===== config.mk =====
export PLATFORM = asap7
export DESIGN_NAME = wrlvl_seq
export DESIGN_NICKNAME = d
export VERILOG_FILES = /design/src/rtl/wrlvl_seq.sv
export SDC_FILE = /design/constraint.sdc
export NUM_CORES = 1
export LEC_CHECK = 0
export ABC_CLOCK_PERIOD_IN_PS = 300
export BUFFER_PORTS_ARGS = -buffer_cell BUFx2_ASAP7_75t_R
export CAP_MARGIN = 10
export CELL_PAD_IN_SITES_DETAIL_PLACEMENT = 0
export CELL_PAD_IN_SITES_GLOBAL_PLACEMENT = 2
export CORE_MARGIN = 1
export CORE_UTILIZATION = 34
export CORNER = TC
export DETAILED_ROUTE_END_ITERATION = 7
export PLACE_DENSITY = 0.77
export SLEW_MARGIN = 25
export SYNTH_ARGS = -nofsm -noshare
export SYNTH_HDL_FRONTEND = slang
export SYNTH_SLANG_ARGS = --single-unit

===== constraint.sdc =====
# times in ps, capacitances in fF
create_clock -name SCLK -period 300 [get_ports SCLK]
set_clock_uncertainty 10 [all_clocks]
set_input_delay 0 -clock SCLK [delete_from_list [all_inputs] [get_ports SCLK]]
set_output_delay 0 -clock SCLK [all_outputs]
set_load 0.5 [all_outputs]

===== src/rtl/wrlvl_seq.sv =====
// -----------------------------------------------------------------------------
// wrlvl_seq : DFI write-levelling sequencer
//
// On a training request this block raises dfi_wrlvl_en plus the chip select of
// the selected rank, waits TWLMRD cycles, then issues one-cycle strobes spaced
// by STROBE_GAP idle cycles.  The lanes' responses are AND-ed and sampled only
// during the gap cycles.  The run ends successfully when every lane has
// responded, or with a timeout once MAX_STROBES strobes went unanswered.
//
// Ports
//   SCLK              in   system clock, rising edge
//   reset             in   asynchronous active-high reset
//   start             in   level request, accepted only in IDLE
//   rank_sel          in   0: rank 0, 1: rank 1 (latched at accept)
//   dfi_wrlvl_resp    in   per-lane write-levelling response
//   dfi_wrlvl_en      out  write-levelling enable to the lanes
//   dfi_wrlvl_strobe  out  one-cycle strobe pulse
//   dfi_wrlvl_cs_0_n  out  active-low rank-0 select while levelling
//   dfi_wrlvl_cs_1_n  out  active-low rank-1 select while levelling
//   busy              out  run in progress (MRD_WAIT/STROBE/GAP/EXIT)
//   done              out  success, held until start drops
//   timeout_err       out  timeout, held until start drops
//   strobe_count      out  strobes issued this run, held after finish
// -----------------------------------------------------------------------------
module wrlvl_seq #(
  parameter int IOG_DQS_LANES = 9,
  parameter int TWLMRD        = 40,
  parameter int STROBE_GAP    = 16,
  parameter int EXIT_WAIT     = 8,
  parameter int MAX_STROBES   = 200
) (
  input  logic                     SCLK,
  input  logic                     reset,
  input  logic                     start,
  input  logic                     rank_sel,
  input  logic [IOG_DQS_LANES-1:0] dfi_wrlvl_resp,
  output logic                     dfi_wrlvl_en,
  output logic                     dfi_wrlvl_strobe,
  output logic                     dfi_wrlvl_cs_0_n,
  output logic                     dfi_wrlvl_cs_1_n,
  output logic                     busy,
  output logic                     done,
  output logic                     timeout_err,
  output logic [7:0]               strobe_count
);

  typedef enum logic [2:0] {
    S_IDLE,
    S_MRD_WAIT,
    S_STROBE,
    S_GAP,
    S_EXIT,
    S_DONE,
    S_ERR
  } state_t;

  // Down-counters are loaded with N-1 so a state lasts exactly N cycles.
  localparam logic [7:0] MRD_LOAD  = 8'(TWLMRD - 1);
  localparam logic [7:0] GAP_LOAD  = 8'(STROBE_GAP - 1);
  localparam logic [7:0] EXIT_LOAD = 8'(EXIT_WAIT - 1);
  localparam logic [7:0] MAX_CNT   = 8'(MAX_STROBES);

  state_t     state_reg, state_next;
  logic [7:0] cnt_reg, cnt_next;
  logic [7:0] strobe_count_next;
  logic       resp_seen_reg, resp_seen_next;
  logic       rank_reg, rank_next;
  logic       all_resp;
  logic       gap_seen;

  logic en_next, strobe_next, busy_next, done_next, err_next;
  logic cs_0_n_next, cs_1_n_next;

  assign all_resp = &dfi_wrlvl_resp;
  // The current gap cycle's response counts toward the exit decision.
  assign gap_seen = resp_seen_reg | all_resp;

  always_comb begin
    state_next        = state_reg;
    cnt_next          = cnt_reg;
    strobe_count_next = strobe_count;
    resp_seen_next    = resp_seen_reg;
    rank_next         = rank_reg;

    case (state_reg)
      S_IDLE: begin
        if (start) begin
          state_next        = S_MRD_WAIT;
          cnt_next          = MRD_LOAD;
          rank_next         = rank_sel;
          strobe_count_next = 8'd0;
          resp_seen_next    = 1'b0;
        end
      end
      S_MRD_WAIT: begin
        if (cnt_reg == 8'd0) state_next = S_STROBE;
        else                 cnt_next   = cnt_reg - 8'd1;
      end
      S_STROBE: begin
        state_next = S_GAP;
        cnt_next   = GAP_LOAD;
      end
      S_GAP: begin
        resp_seen_next = gap_seen;
        if (cnt_reg == 8'd0) begin
          if (gap_seen) begin
            state_next = S_EXIT;
            cnt_next   = EXIT_LOAD;
          end else if (strobe_count == MAX_CNT) begin
            state_next = S_ERR;
          end else begin
            state_next = S_STROBE;
          end
        end else begin
          cnt_next = cnt_reg - 8'd1;
        end
      end
      S_EXIT: begin
        if (cnt_reg == 8'd0) state_next = S_DONE;
        else                 cnt_next   = cnt_reg - 8'd1;
      end
      S_DONE, S_ERR: begin
        // A held start must not retrigger; wait for it to drop first.
        if (!start) state_next = S_IDLE;
      end
      default: state_next = S_IDLE;
    endcase

    // STROBE always lasts one cycle, so entering it is one strobe.
    if (state_next == S_STROBE && strobe_count_next != 8'hFF)
      strobe_count_next = strobe_count_next + 8'd1;

    // Outputs decoded from the next state and registered alongside it.
    en_next     = (state_next == S_MRD_WAIT) || (state_next == S_STROBE) ||
                  (state_next == S_GAP);
    strobe_next = (state_next == S_STROBE);
    busy_next   = en_next || (state_next == S_EXIT);
    done_next   = (state_next == S_DONE);
    err_next    = (state_next == S_ERR);
    cs_0_n_next = ~(en_next & ~rank_next);
    cs_1_n_next = ~(en_next & rank_next);
  end

  always_ff @(posedge SCLK or posedge reset) begin
    if (reset) begin
      state_reg        <= S_IDLE;
      cnt_reg          <= 8'd0;
      resp_seen_reg    <= 1'b0;
      rank_reg         <= 1'b0;
      strobe_count     <= 8'd0;
      dfi_wrlvl_en     <= 1'b0;
      dfi_wrlvl_strobe <= 1'b0;
      dfi_wrlvl_cs_0_n <= 1'b1;
      dfi_wrlvl_cs_1_n <= 1'b1;
      busy             <= 1'b0;
      done             <= 1'b0;
      timeout_err      <= 1'b0;
    end else begin
      state_reg        <= state_next;
      cnt_reg          <= cnt_next;
      resp_seen_reg    <= resp_seen_next;
      rank_reg         <= rank_next;
      strobe_count     <= strobe_count_next;
      dfi_wrlvl_en     <= en_next;
      dfi_wrlvl_strobe <= strobe_next;
      dfi_wrlvl_cs_0_n <= cs_0_n_next;
      dfi_wrlvl_cs_1_n <= cs_1_n_next;
      busy             <= busy_next;
      done             <= done_next;
      timeout_err      <= err_next;
    end
  end

endmodule


==> impl_metrics.py, run 1 <==
metrics = {
    "outcome": {
        "status": "finished with violations",
        "violations": "setup timing",
    },
    "grt": {
        "grt_max_degree": 18,
        "grt-ovfl-total": 0,
        "globalRouteTotalUtil": 0.05719,
        "grt_pass1_vias": 1880,
        "grt_pass1_wl_um": 834,
    },
    "routing": {
        "remaining_drc_errors": 0,
        "vias": 2034,
        "first_iter_violations": 48,
        "antenna_left": 0,
        "avgRoutedWirePerCell_um": 1.449,
        "viasPerCell": 5.811,
        "wl_um": 507,
        "drt_pass1_iterations": 3,
    },
    "cts": {
        "clockRootBuffer": "BUFx2",
        "clock-sinks": 28,
        "cts_tree": "built",
        "worstSkewPairLatency_ps": 53,
        "cts_made_buffers": 3,
        "htree_levels": 1,
        "clk_pin_slew_ps": 50,
        "cts.path.max_buffers": 2,
    },
    "floorplan": {
        "rows": 31,
        "die_area_um2": 112.5,
        "initial_core_util": 0.3528,
        "die_h_um": 10.61,
        "io_pins": 28,
        "die_x_um": 10.61,
        "core_um2": 71.41,
    },
    "sta": {
        "setup_violations": 4,
        "slew_headroom": 0.8301,
        "worst_pin_slew_ps": 54.38,
        "rsz0062_at_grt": "yes",
        "min_period_over_period": 1.039,
        "min_period_ps": 311.7,
        "hold_viol_final": 0,
        "slew_violations": 0,
        "worst_slack_ps": -11.70,
        "fmax_mhz": 3208,
    },
    "layout": {
        "fin_area_um2": 34.48,
        "seqCellArea_um2": 10.61,
        "multiInputGateArea_um2": 11.94,
        "num_antenna_cells": 0,
        "drive_gt1_frac": 0.4167,
        "fin_nets": 302,
        "area_delta_synth_final_pct": 36.86,
        "fillers": 405,
    },
    "synthesis": {
        "post-synth-top-count-cell": "INVx1",
        "synth.distinct_cells": 32,
        "synth_area_leaders": "DFFASRHQNx1, INVx1, AO21x1, AOI21x1, AND4x1",
        "avgSynthCellArea_um2": 0.1377,
        "ys_seq_elements": 28,
        "synth_xor_area_frac": 0.01910,
        "yosysTopAreaCell": "DFFASRHQNx1",
        "syn_area_um2": 25.19,
        "synth_compound_area_frac": 0.1956,
        "synth_comb_area_leader": "simple AND/OR/NAND/NOR gates",
        "yosysSeqAreaShare": 0.4213,
        "async_flop_share": 1.000,
        "synth_commonest_cells": "INVx1, DFFASRHQNx1, AO21x1",
        "ys.flop_type": "DFFASRHQNx1",
        "synth_top_area_share": 0.4213,
        "synthAdderAreaFrac": 0.005208,
        "synth-simple-area-share": 0.2488,
        "ys_warn_count": 1,
        "synthCells": 183,
    },
    "run": {
        "cap_violations": 0,
    },
    "placement": {
        "numPortBuffers": 27,
        "post_dp_cell_area_um2": 32.40,
        "globalplace.congestion": 0.5331,
        "hpwl_um": 390.1,
    },
    "setup_path": {
        "crit_path_end_kind": "flop",
        "crit_buf_inv": 1,
        "critPathTopFamily": "simple AND/OR/NAND/NOR gates",
        "worstSetupPathDepth": 7,
        "required_ps": 326,
        "path_cells": "AND5x2 > AND3x4 > OA211x2 > BUFx3 > OR4x1 > OR3x1 > AOI21x1",
        "slowest_delay_ps": 74,
        "cp_slowest_cell": "DFFASRHQNx1",
        "cp-start-kind": "flop",
        "path_max_fanout": 2,
        "crit_arrival_ps": 338,
        "crit_type": "flop to flop",
        "reg2reg_depth": 7,
    },
    "pwr": {
        "p_total_mw": 0.5140,
        "p_leak_nw": 28.74,
        "ir_drop_mv": 2.581,
        "power_density_nw_per_um2": 14910,
    },
    "min_path": {
        "hold_class": "input port to flop",
        "holdPathStages": 6,
    },
}
==> cell usage in the layout, fill, tap and decap left out, types with 3 or more instances in the layout <==
master,count
OR4x1,4
BUFx3,41
DFFASRHQNx1,28
AO21x1,14
OAI21x1,3
AOI21x1,8
TIEHIx1,28
INVx1,33
OA211x2,4
BUFx2,42
AND2x2,7
AND4x1,8
OA21x2,3
XNOR2x2,3
NAND2x1,10
OR2x2,7
BUFx6f,5
AND3x1,7
OR3x1,3
AO32x1,3
NOR2x1,9
==> logic make-up (layout without fill, tap and decap cells) <==
| group | after synthesis | count (layout) |
|---|---|---|
| simple gates | 64 | 64 |
| other cells | 1 | 28 |
| fa+ha+maj | 1 | 1 |
| compound gates | 42 | 42 |
| xor+xnor | 3 | 3 |
| flops | 28 | 28 |
| buf+inv | 44 | 122 |
==> worst reg2reg max path: cells and delay by family (launching register included) <==
family | cells | stage delay [ps]
DFF | 1 | 74
and+or+nand+nor | 4 | 140
buffers and inverters | 1 | 21
AOI/OAI and AO/OA | 2 | 51
==> where the power goes <==
part	internal (mW)	switching, mW
Sequential	0.144	0.0262
Combinational	0.163	0.133
Clock	0.0119	0.0346
==> per-stage QoR <==
stage / utilization / hold WS [ps] / std cells / setup TNS, ps / worst slack (ps)
floorplan: - / 17.06 / 210 / -38.01 / -10.35
global placement: 0.4537 / 17.40 / 327 / -3.089 / -1.569
detailed placement: 0.4537 / 17.90 / 327 / -8.839 / -3.534
CTS: 0.4775 / 5.099 / 347 / -25.68 / -7.549
global route: 0.4829 / 7.038 / 350 / -82.62 / -14.42
finish: 0.4829 / 5.683 / 350 / -26.62 / -11.70
==> cell type report <==
cell class | count | area share
Tap cell | 62 | 0.05243
Timing Repair Buffer | 85 | 0.2076
Inverter | 33 | 0.04186
Multi-Input combinational cell | 110 | 0.3463
Clock inverter | 1 | 0.002114
Clock buffer | 3 | 0.006342
Sequential cell | 28 | 0.3078
Tie cell | 28 | 0.03552
==> path summary, 6_finish.rpt <==
check	start	end	slack, ps
min reg2reg	cnt_reg[7]	cnt_reg[7]	66
min in group asynchronous	reset	strobe_count[3]	9
min	start	state_reg[0]	6
max in group asynchronous	reset	dfi_wrlvl_cs_1_n	229
max	cnt_reg[3]	strobe_count[1]	-12
max reg2reg	cnt_reg[3]	strobe_count[1]	-12
==> what timing repair did <==
item                                    CTS  global route
hold buffers                             12             0
resized for setup                         4             2
hold endpoints to repair                 20             0
setup buffers                             4             3
endpoints found under the setup margin    7            15
pin swaps                                16             1
==> layer usage <==
layer	vias up	track usage	wire [um]
M7	-	0	0
M6	0	0	0
M5	0	0.01586	11
M4	11	0.01996	46
M3	102	0.1108	235
M2	1120	0.1327	213
M1	801	-	-
(Power assumes the default switching activity.)
==> run 2: changes to the inputs <==
--- a/config.mk
+++ b/config.mk
@@ -15,6 +15,8 @@
 export CORNER = TC
 export DETAILED_ROUTE_END_ITERATION = 7
 export PLACE_DENSITY = 0.77
+export REMOVE_ABC_BUFFERS = 1
+export SKIP_CTS_REPAIR_TIMING = 1
 export SLEW_MARGIN = 25
 export SYNTH_ARGS = -nofsm -noshare
 export SYNTH_HDL_FRONTEND = slang
==> run 2 against run 1 <==
The run ends with hold timing, setup timing unresolved. Non-clock buffer count shrank 6. Total power shrank 3.2%. Global-route usage shrank 0.40 points. Sequential power is essentially flat. Final cell count shrank 1.7%. Worst hold slack lost 5.8 ps. Utilization shrank 0.90 points. Routed wire length shrank 5.1%. Highest routed layer unchanged.
==> impl_metrics.py, run 2 (synthesis results as in run 1) <==
metrics = {
    "cts": {
        "worstSkewPairLatency_ps": 53,
        "clock-sinks": 28,
        "clockRootBuffer": "BUFx2",
        "htree_levels": 1,
        "cts_made_buffers": 3,
        "cts_tree": "built",
        "cts.path.max_buffers": 2,
        "clk_pin_slew_ps": 50,
    },
    "routing": {
        "drt_pass1_iterations": 3,
        "antenna_left": 0,
        "remaining_drc_errors": 0,
        "wl_um": 481,
        "viasPerCell": 5.727,
        "avgRoutedWirePerCell_um": 1.398,
        "vias": 1970,
        "first_iter_violations": 28,
    },
    "pwr": {
        "ir_drop_mv": 2.771,
        "pwr-share-seq": 0.348,
        "clkPwrFrac": 0.093,
        "p_switching_mw": 0.1900,
        "p_leak_nw": 27.51,
        "power_density_nw_per_um2": 14700,
        "p_total_mw": 0.4974,
        "pwr-share-comb": 0.559,
        "p_int_mw": 0.3074,
        "p_sw_frac": 0.3820,
    },
    "layout": {
        "fin_util": 0.4739,
        "seqCellArea_um2": 10.61,
        "multiInputGateArea_um2": 12.01,
        "num_antenna_cells": 0,
        "fin_nets": 296,
        "most-common-layout-cells": "BUFx2, BUFx3, INVx1",
        "drive_gt1_frac": 0.4113,
        "final_common_cell": "BUFx2",
        "fin_area_um2": 33.84,
        "fillers": 402,
        "final_cell_count_no_fill": 344,
        "area_delta_synth_final_pct": 34.32,
    },
    "sta": {
        "setup_tns_ps": -37.43,
        "slew_headroom": 0.8410,
        "hold_slack_ps": -0.1182,
        "fmax_mhz": 3217,
        "rsz0062_at_grt": "yes",
        "min_period_ps": 310.8,
        "slew_violations": 0,
        "min_period_over_period": 1.036,
        "hold_viol_final": 1,
        "setup_violations": 5,
        "worst_pin_slew_ps": 50.90,
        "worst_slack_ps": -10.83,
    },
    "floorplan": {
        "io_pins": 28,
        "die_h_um": 10.61,
        "rows": 31,
        "initial_core_util": 0.3528,
        "die_x_um": 10.61,
        "die_area_um2": 112.5,
        "core_um2": 71.41,
    },
    "setup_path": {
        "crit_arrival_ps": 339,
        "cp-start-kind": "flop",
        "path_max_fanout": 4,
        "crit_path_end_kind": "flop",
        "required_ps": 328,
        "crit_type": "flop to flop",
    },
    "grt": {
        "grt_pass1_vias": 1774,
        "grt_max_degree": 18,
        "grt_pass1_wl_um": 780,
        "grt-ovfl-total": 0,
        "globalRouteTotalUtil": 0.05317,
    },
    "placement": {
        "hpwl_um": 383.3,
        "pre_cts_ws_ps": -14.63,
        "globalplace.congestion": 0.5559,
        "numPortBuffers": 27,
        "post_dp_cell_area_um2": 31.84,
        "dp_cells": 322,
    },
    "outcome": {
        "violations": "hold timing, setup timing",
        "status": "finished with violations",
    },
    "min_path": {
        "hold_class": "input port to flop",
    },
    "run": {
        "cap_violations": 0,
    },
}
-- run 2: cell type report --
class / count / area share
Clock buffer: 3 / 0.006463
Timing Repair Buffer: 79 / 0.1904
Clock inverter: 1 / 0.002154
Inverter: 33 / 0.04265
Tap cell: 62 / 0.05343
Multi-Input combinational cell: 110 / 0.3550
Tie cell: 28 / 0.03619
Sequential cell: 28 / 0.3137
-- run 2: path summary, 6_finish.rpt --
path,endpoint,cells after the start,slack [ps],from
max,strobe_count[1],7,-11,cnt_reg[0]
min reg2reg,strobe_count[7],2,65,strobe_count[7]
min in group asynchronous,dfi_wrlvl_cs_0_n,6,2,reset
max in group asynchronous,cnt_reg[1],7,215,reset
max reg2reg,strobe_count[1],7,-11,cnt_reg[0]
min,dfi_wrlvl_cs_0_n,6,-0.1,rank_sel
-- run 2: layer usage --
layer | part of all wire | up-vias | track usage | wire (um)
M1 | - | 789 | - | -
M2 | 0.41 | 1084 | 0.1278 | 199
M3 | 0.47 | 86 | 0.09961 | 228
M4 | 0.089 | 11 | 0.01742 | 43
M5 | 0.021 | 0 | 0.01548 | 10
M6 | 0 | 0 | 0 | 0
M7 | 0 | - | 0 | 0
-- run 2: power by group through the flow --
stage / clock network (mW) / logic, mW / registers [mW]
after global routing: 0.0502 / 0.290 / 0.176
after detailed placement: 0 / 0.255 / 0.178
final: 0.0462 / 0.278 / 0.173
after floorplan: 0 / 0.145 / 0.193
after global placement: 0 / 0.255 / 0.178
after CTS: 0.0472 / 0.256 / 0.175
-- run 2: critical path, cell delays in order (launching register included) --
cell	delay, ps
DFFASRHQNx1	80
AND5x2	39
AND3x4	26
OA211x2	38
BUFx3	20
OR4x1	37
OR3x1	33
AOI21x1	12
==> run 3: changes to the inputs <==
--- a/config.mk
+++ b/config.mk
@@ -11,10 +11,11 @@
 export CELL_PAD_IN_SITES_DETAIL_PLACEMENT = 0
 export CELL_PAD_IN_SITES_GLOBAL_PLACEMENT = 2
 export CORE_MARGIN = 1
-export CORE_UTILIZATION = 34
+export CORE_UTILIZATION = 35
 export CORNER = TC
+export CTS_BUF_LIST = BUFx2_ASAP7_75t_R BUFx4_ASAP7_75t_R BUFx8_ASAP7_75t_R
 export DETAILED_ROUTE_END_ITERATION = 7
-export PLACE_DENSITY = 0.77
+export PLACE_DENSITY = 0.78
 export REMOVE_ABC_BUFFERS = 1
 export SKIP_CTS_REPAIR_TIMING = 1
 export SLEW_MARGIN = 25
==> run 3 against run 2 <==
The flow finishes with violations (setup timing). Setup slack got worse by 4.3 ps. Worst hold slack improved by 0.94 ps. Non-clock buffer count increased by 6. Sequential cell count unchanged. Sequential power about the same. Register-to-register slack got worse by 4 ps. Critical path depth unchanged. First-iteration DRC count increased by 3.6%. Final cell count increased by 1.7%. Count of clock-buffer cells in the layout unchanged. Cell area increased by 2.2%. Critical path type unchanged. Critical endpoint unchanged. Highest routed layer unchanged.
==> impl_metrics.py, run 3 (synthesis results as in run 1) <==
metrics = {
    "min_path": {
        "worstHoldStart": "rank_sel",
        "hold_class": "input port to flop",
        "holdPathStages": 6,
        "min_to": "dfi_wrlvl_cs_0_n",
    },
    "grt": {
        "grt_pass1_wl_um": 770,
        "grt-ovfl-total": 0,
        "grt_pass1_vias": 1765,
        "grt_max_degree": 17,
        "globalRouteTotalUtil": 0.05328,
    },
    "layout": {
        "drive_gt1_frac": 0.4201,
        "area_delta_synth_final_pct": 37.33,
        "final_cell_count_no_fill": 350,
        "num_antenna_cells": 0,
        "most-common-layout-cells": "BUFx2, BUFx3, INVx1",
        "fin_nets": 302,
    },
    "routing": {
        "drt_pass1_iterations": 3,
        "avgRoutedWirePerCell_um": 1.406,
        "wl_um": 492,
        "top_layer": "M5",
        "m3WireLength_um": 241,
        "antenna_left": 0,
        "first_iter_violations": 29,
        "drt-m2-wl_um": 207,
        "remaining_drc_errors": 0,
        "vias": 1918,
        "viasPerCell": 5.480,
        "wl_m4_um": 28,
    },
    "setup_path": {
        "crit_arrival_ps": 343,
        "crit_type": "flop to flop",
        "r2r_end": "strobe_count[1]",
        "reg2reg_depth": 7,
        "path_max_fanout": 3,
        "path_cells": "AND5x2 > AND3x4 > OA211x2 > BUFx3 > OR4x1 > OR3x1 > AOI21x1",
        "r2r_slack_ps": -15,
        "required_ps": 328,
        "cp-start-kind": "flop",
        "critPathTopFamily": "simple AND/OR/NAND/NOR gates",
        "r2r_start": "cnt_reg[0]",
        "cp_slowest_cell": "DFFASRHQNx1",
        "slowest_delay_ps": 80,
        "crit_path_end_kind": "flop",
        "worstSetupPathDepth": 7,
        "crit_buf_inv": 1,
    },
    "cts": {
        "cts_made_buffers": 3,
        "htree_levels": 1,
        "clk_pin_slew_ps": 50,
        "worstSkewPairLatency_ps": 54,
        "cts_tree": "built",
        "clockRootBuffer": "BUFx2",
        "cts.path.max_buffers": 2,
        "clock-sinks": 28,
    },
    "outcome": {
        "status": "finished with violations",
        "violations": "setup timing",
    },
    "floorplan": {
        "io_pins": 28,
        "die_x_um": 10.48,
        "die_area_um2": 109.9,
        "die_h_um": 10.48,
        "core_um2": 70.51,
        "initial_core_util": 0.3573,
        "rows": 31,
    },
    "run": {
        "cap_violations": 0,
    },
    "sta": {
        "worst_slack_ps": -15.12,
        "rsz0062_at_grt": "yes",
        "fmax_mhz": 3173,
        "setup_violations": 8,
        "slew_headroom": 0.8038,
        "slew_violations": 0,
        "hold_slack_ps": 0.8173,
        "worst_pin_slew_ps": 62.78,
        "min_period_over_period": 1.050,
        "setup_tns_ps": -51.96,
        "min_period_ps": 315.1,
        "hold_viol_final": 0,
    },
    "pwr": {
        "p_switching_mw": 0.1928,
        "power_density_nw_per_um2": 14750,
        "clkPwrFrac": 0.092,
        "pwr-share-seq": 0.343,
        "pwr-share-comb": 0.565,
        "p_leak_nw": 28.82,
        "ir_drop_mv": 2.908,
        "p_sw_frac": 0.3780,
        "p_int_mw": 0.3173,
    },
    "placement": {
        "numPortBuffers": 27,
        "dp_cells": 328,
        "globalplace.congestion": 0.5425,
        "hpwl_um": 382.4,
    },
}
[run 3: changes by cell type in the layout (fill, tap and decap cells not counted), sizes merged]
| cell | change |
|---|---|
| BUF | +6 |
[run 3: power by group through the flow]
stage | Sequential, mW | Combinational (mW) | Clock, mW
floorplan | 0.193 | 0.145 | 0
global placement | 0.179 | 0.266 | 0
detailed placement | 0.179 | 0.266 | 0
CTS | 0.175 | 0.267 | 0.0475
global route | 0.178 | 0.301 | 0.0506
finish | 0.175 | 0.288 | 0.0469
[run 3: worst register-to-register path, delay by kind of cell, from the launching register on]
kind,cells,stage delay (ps)
compound gates,2,50
flops,1,80
buf+inv,1,20
simple gates,4,139
[run 3: metrics by stage]
stage	util	cell area, um2	setup slack, ps	total power, mW
6_report	0.4907	34.60	-15.12	0.5102
5_1_grt	0.4907	34.60	-20.51	0.5294
4_1_cts	0.4657	32.83	-23.06	0.4901
3_5_place_dp	0.4615	32.54	-15.00	0.4452
3_3_place_gp	0.4615	32.54	-11.61	0.4450
2_1_floorplan	-	25.09	-62.62	0.3380
[run 3: routing by layer]
metal	GRT usage	vias to the layer above
M7	0	-
M6	0	0
M5	0.01797	0
M4	0.01690	11
M3	0.1047	59
M2	0.1207	1047
M1	-	801
[run 3: worst max path at each step]
stage,slack (ps),end,start
final,-15,strobe_count[1],cnt_reg[0]
after global routing,-21,strobe_count[1],cnt_reg[0]
after CTS,-23,strobe_count[5],cnt_reg[3]
after floorplan,-63,strobe_count[1],state_reg[2]
after detailed placement,-15,strobe_count[3],cnt_reg[3]
after global placement,-12,strobe_count[3],cnt_reg[3]
[run 3: area by class of cell]
class	instances	area (um2)
inverters	33	1.443
repair buffers	85	7.100
flip-flops and latches	28	10.61
clock inverters	1	0.07290
multi-input cells	110	12.12
clock buffers	3	0.2187
fillers	394	35.91
tie cells	28	1.225
well taps	62	1.808
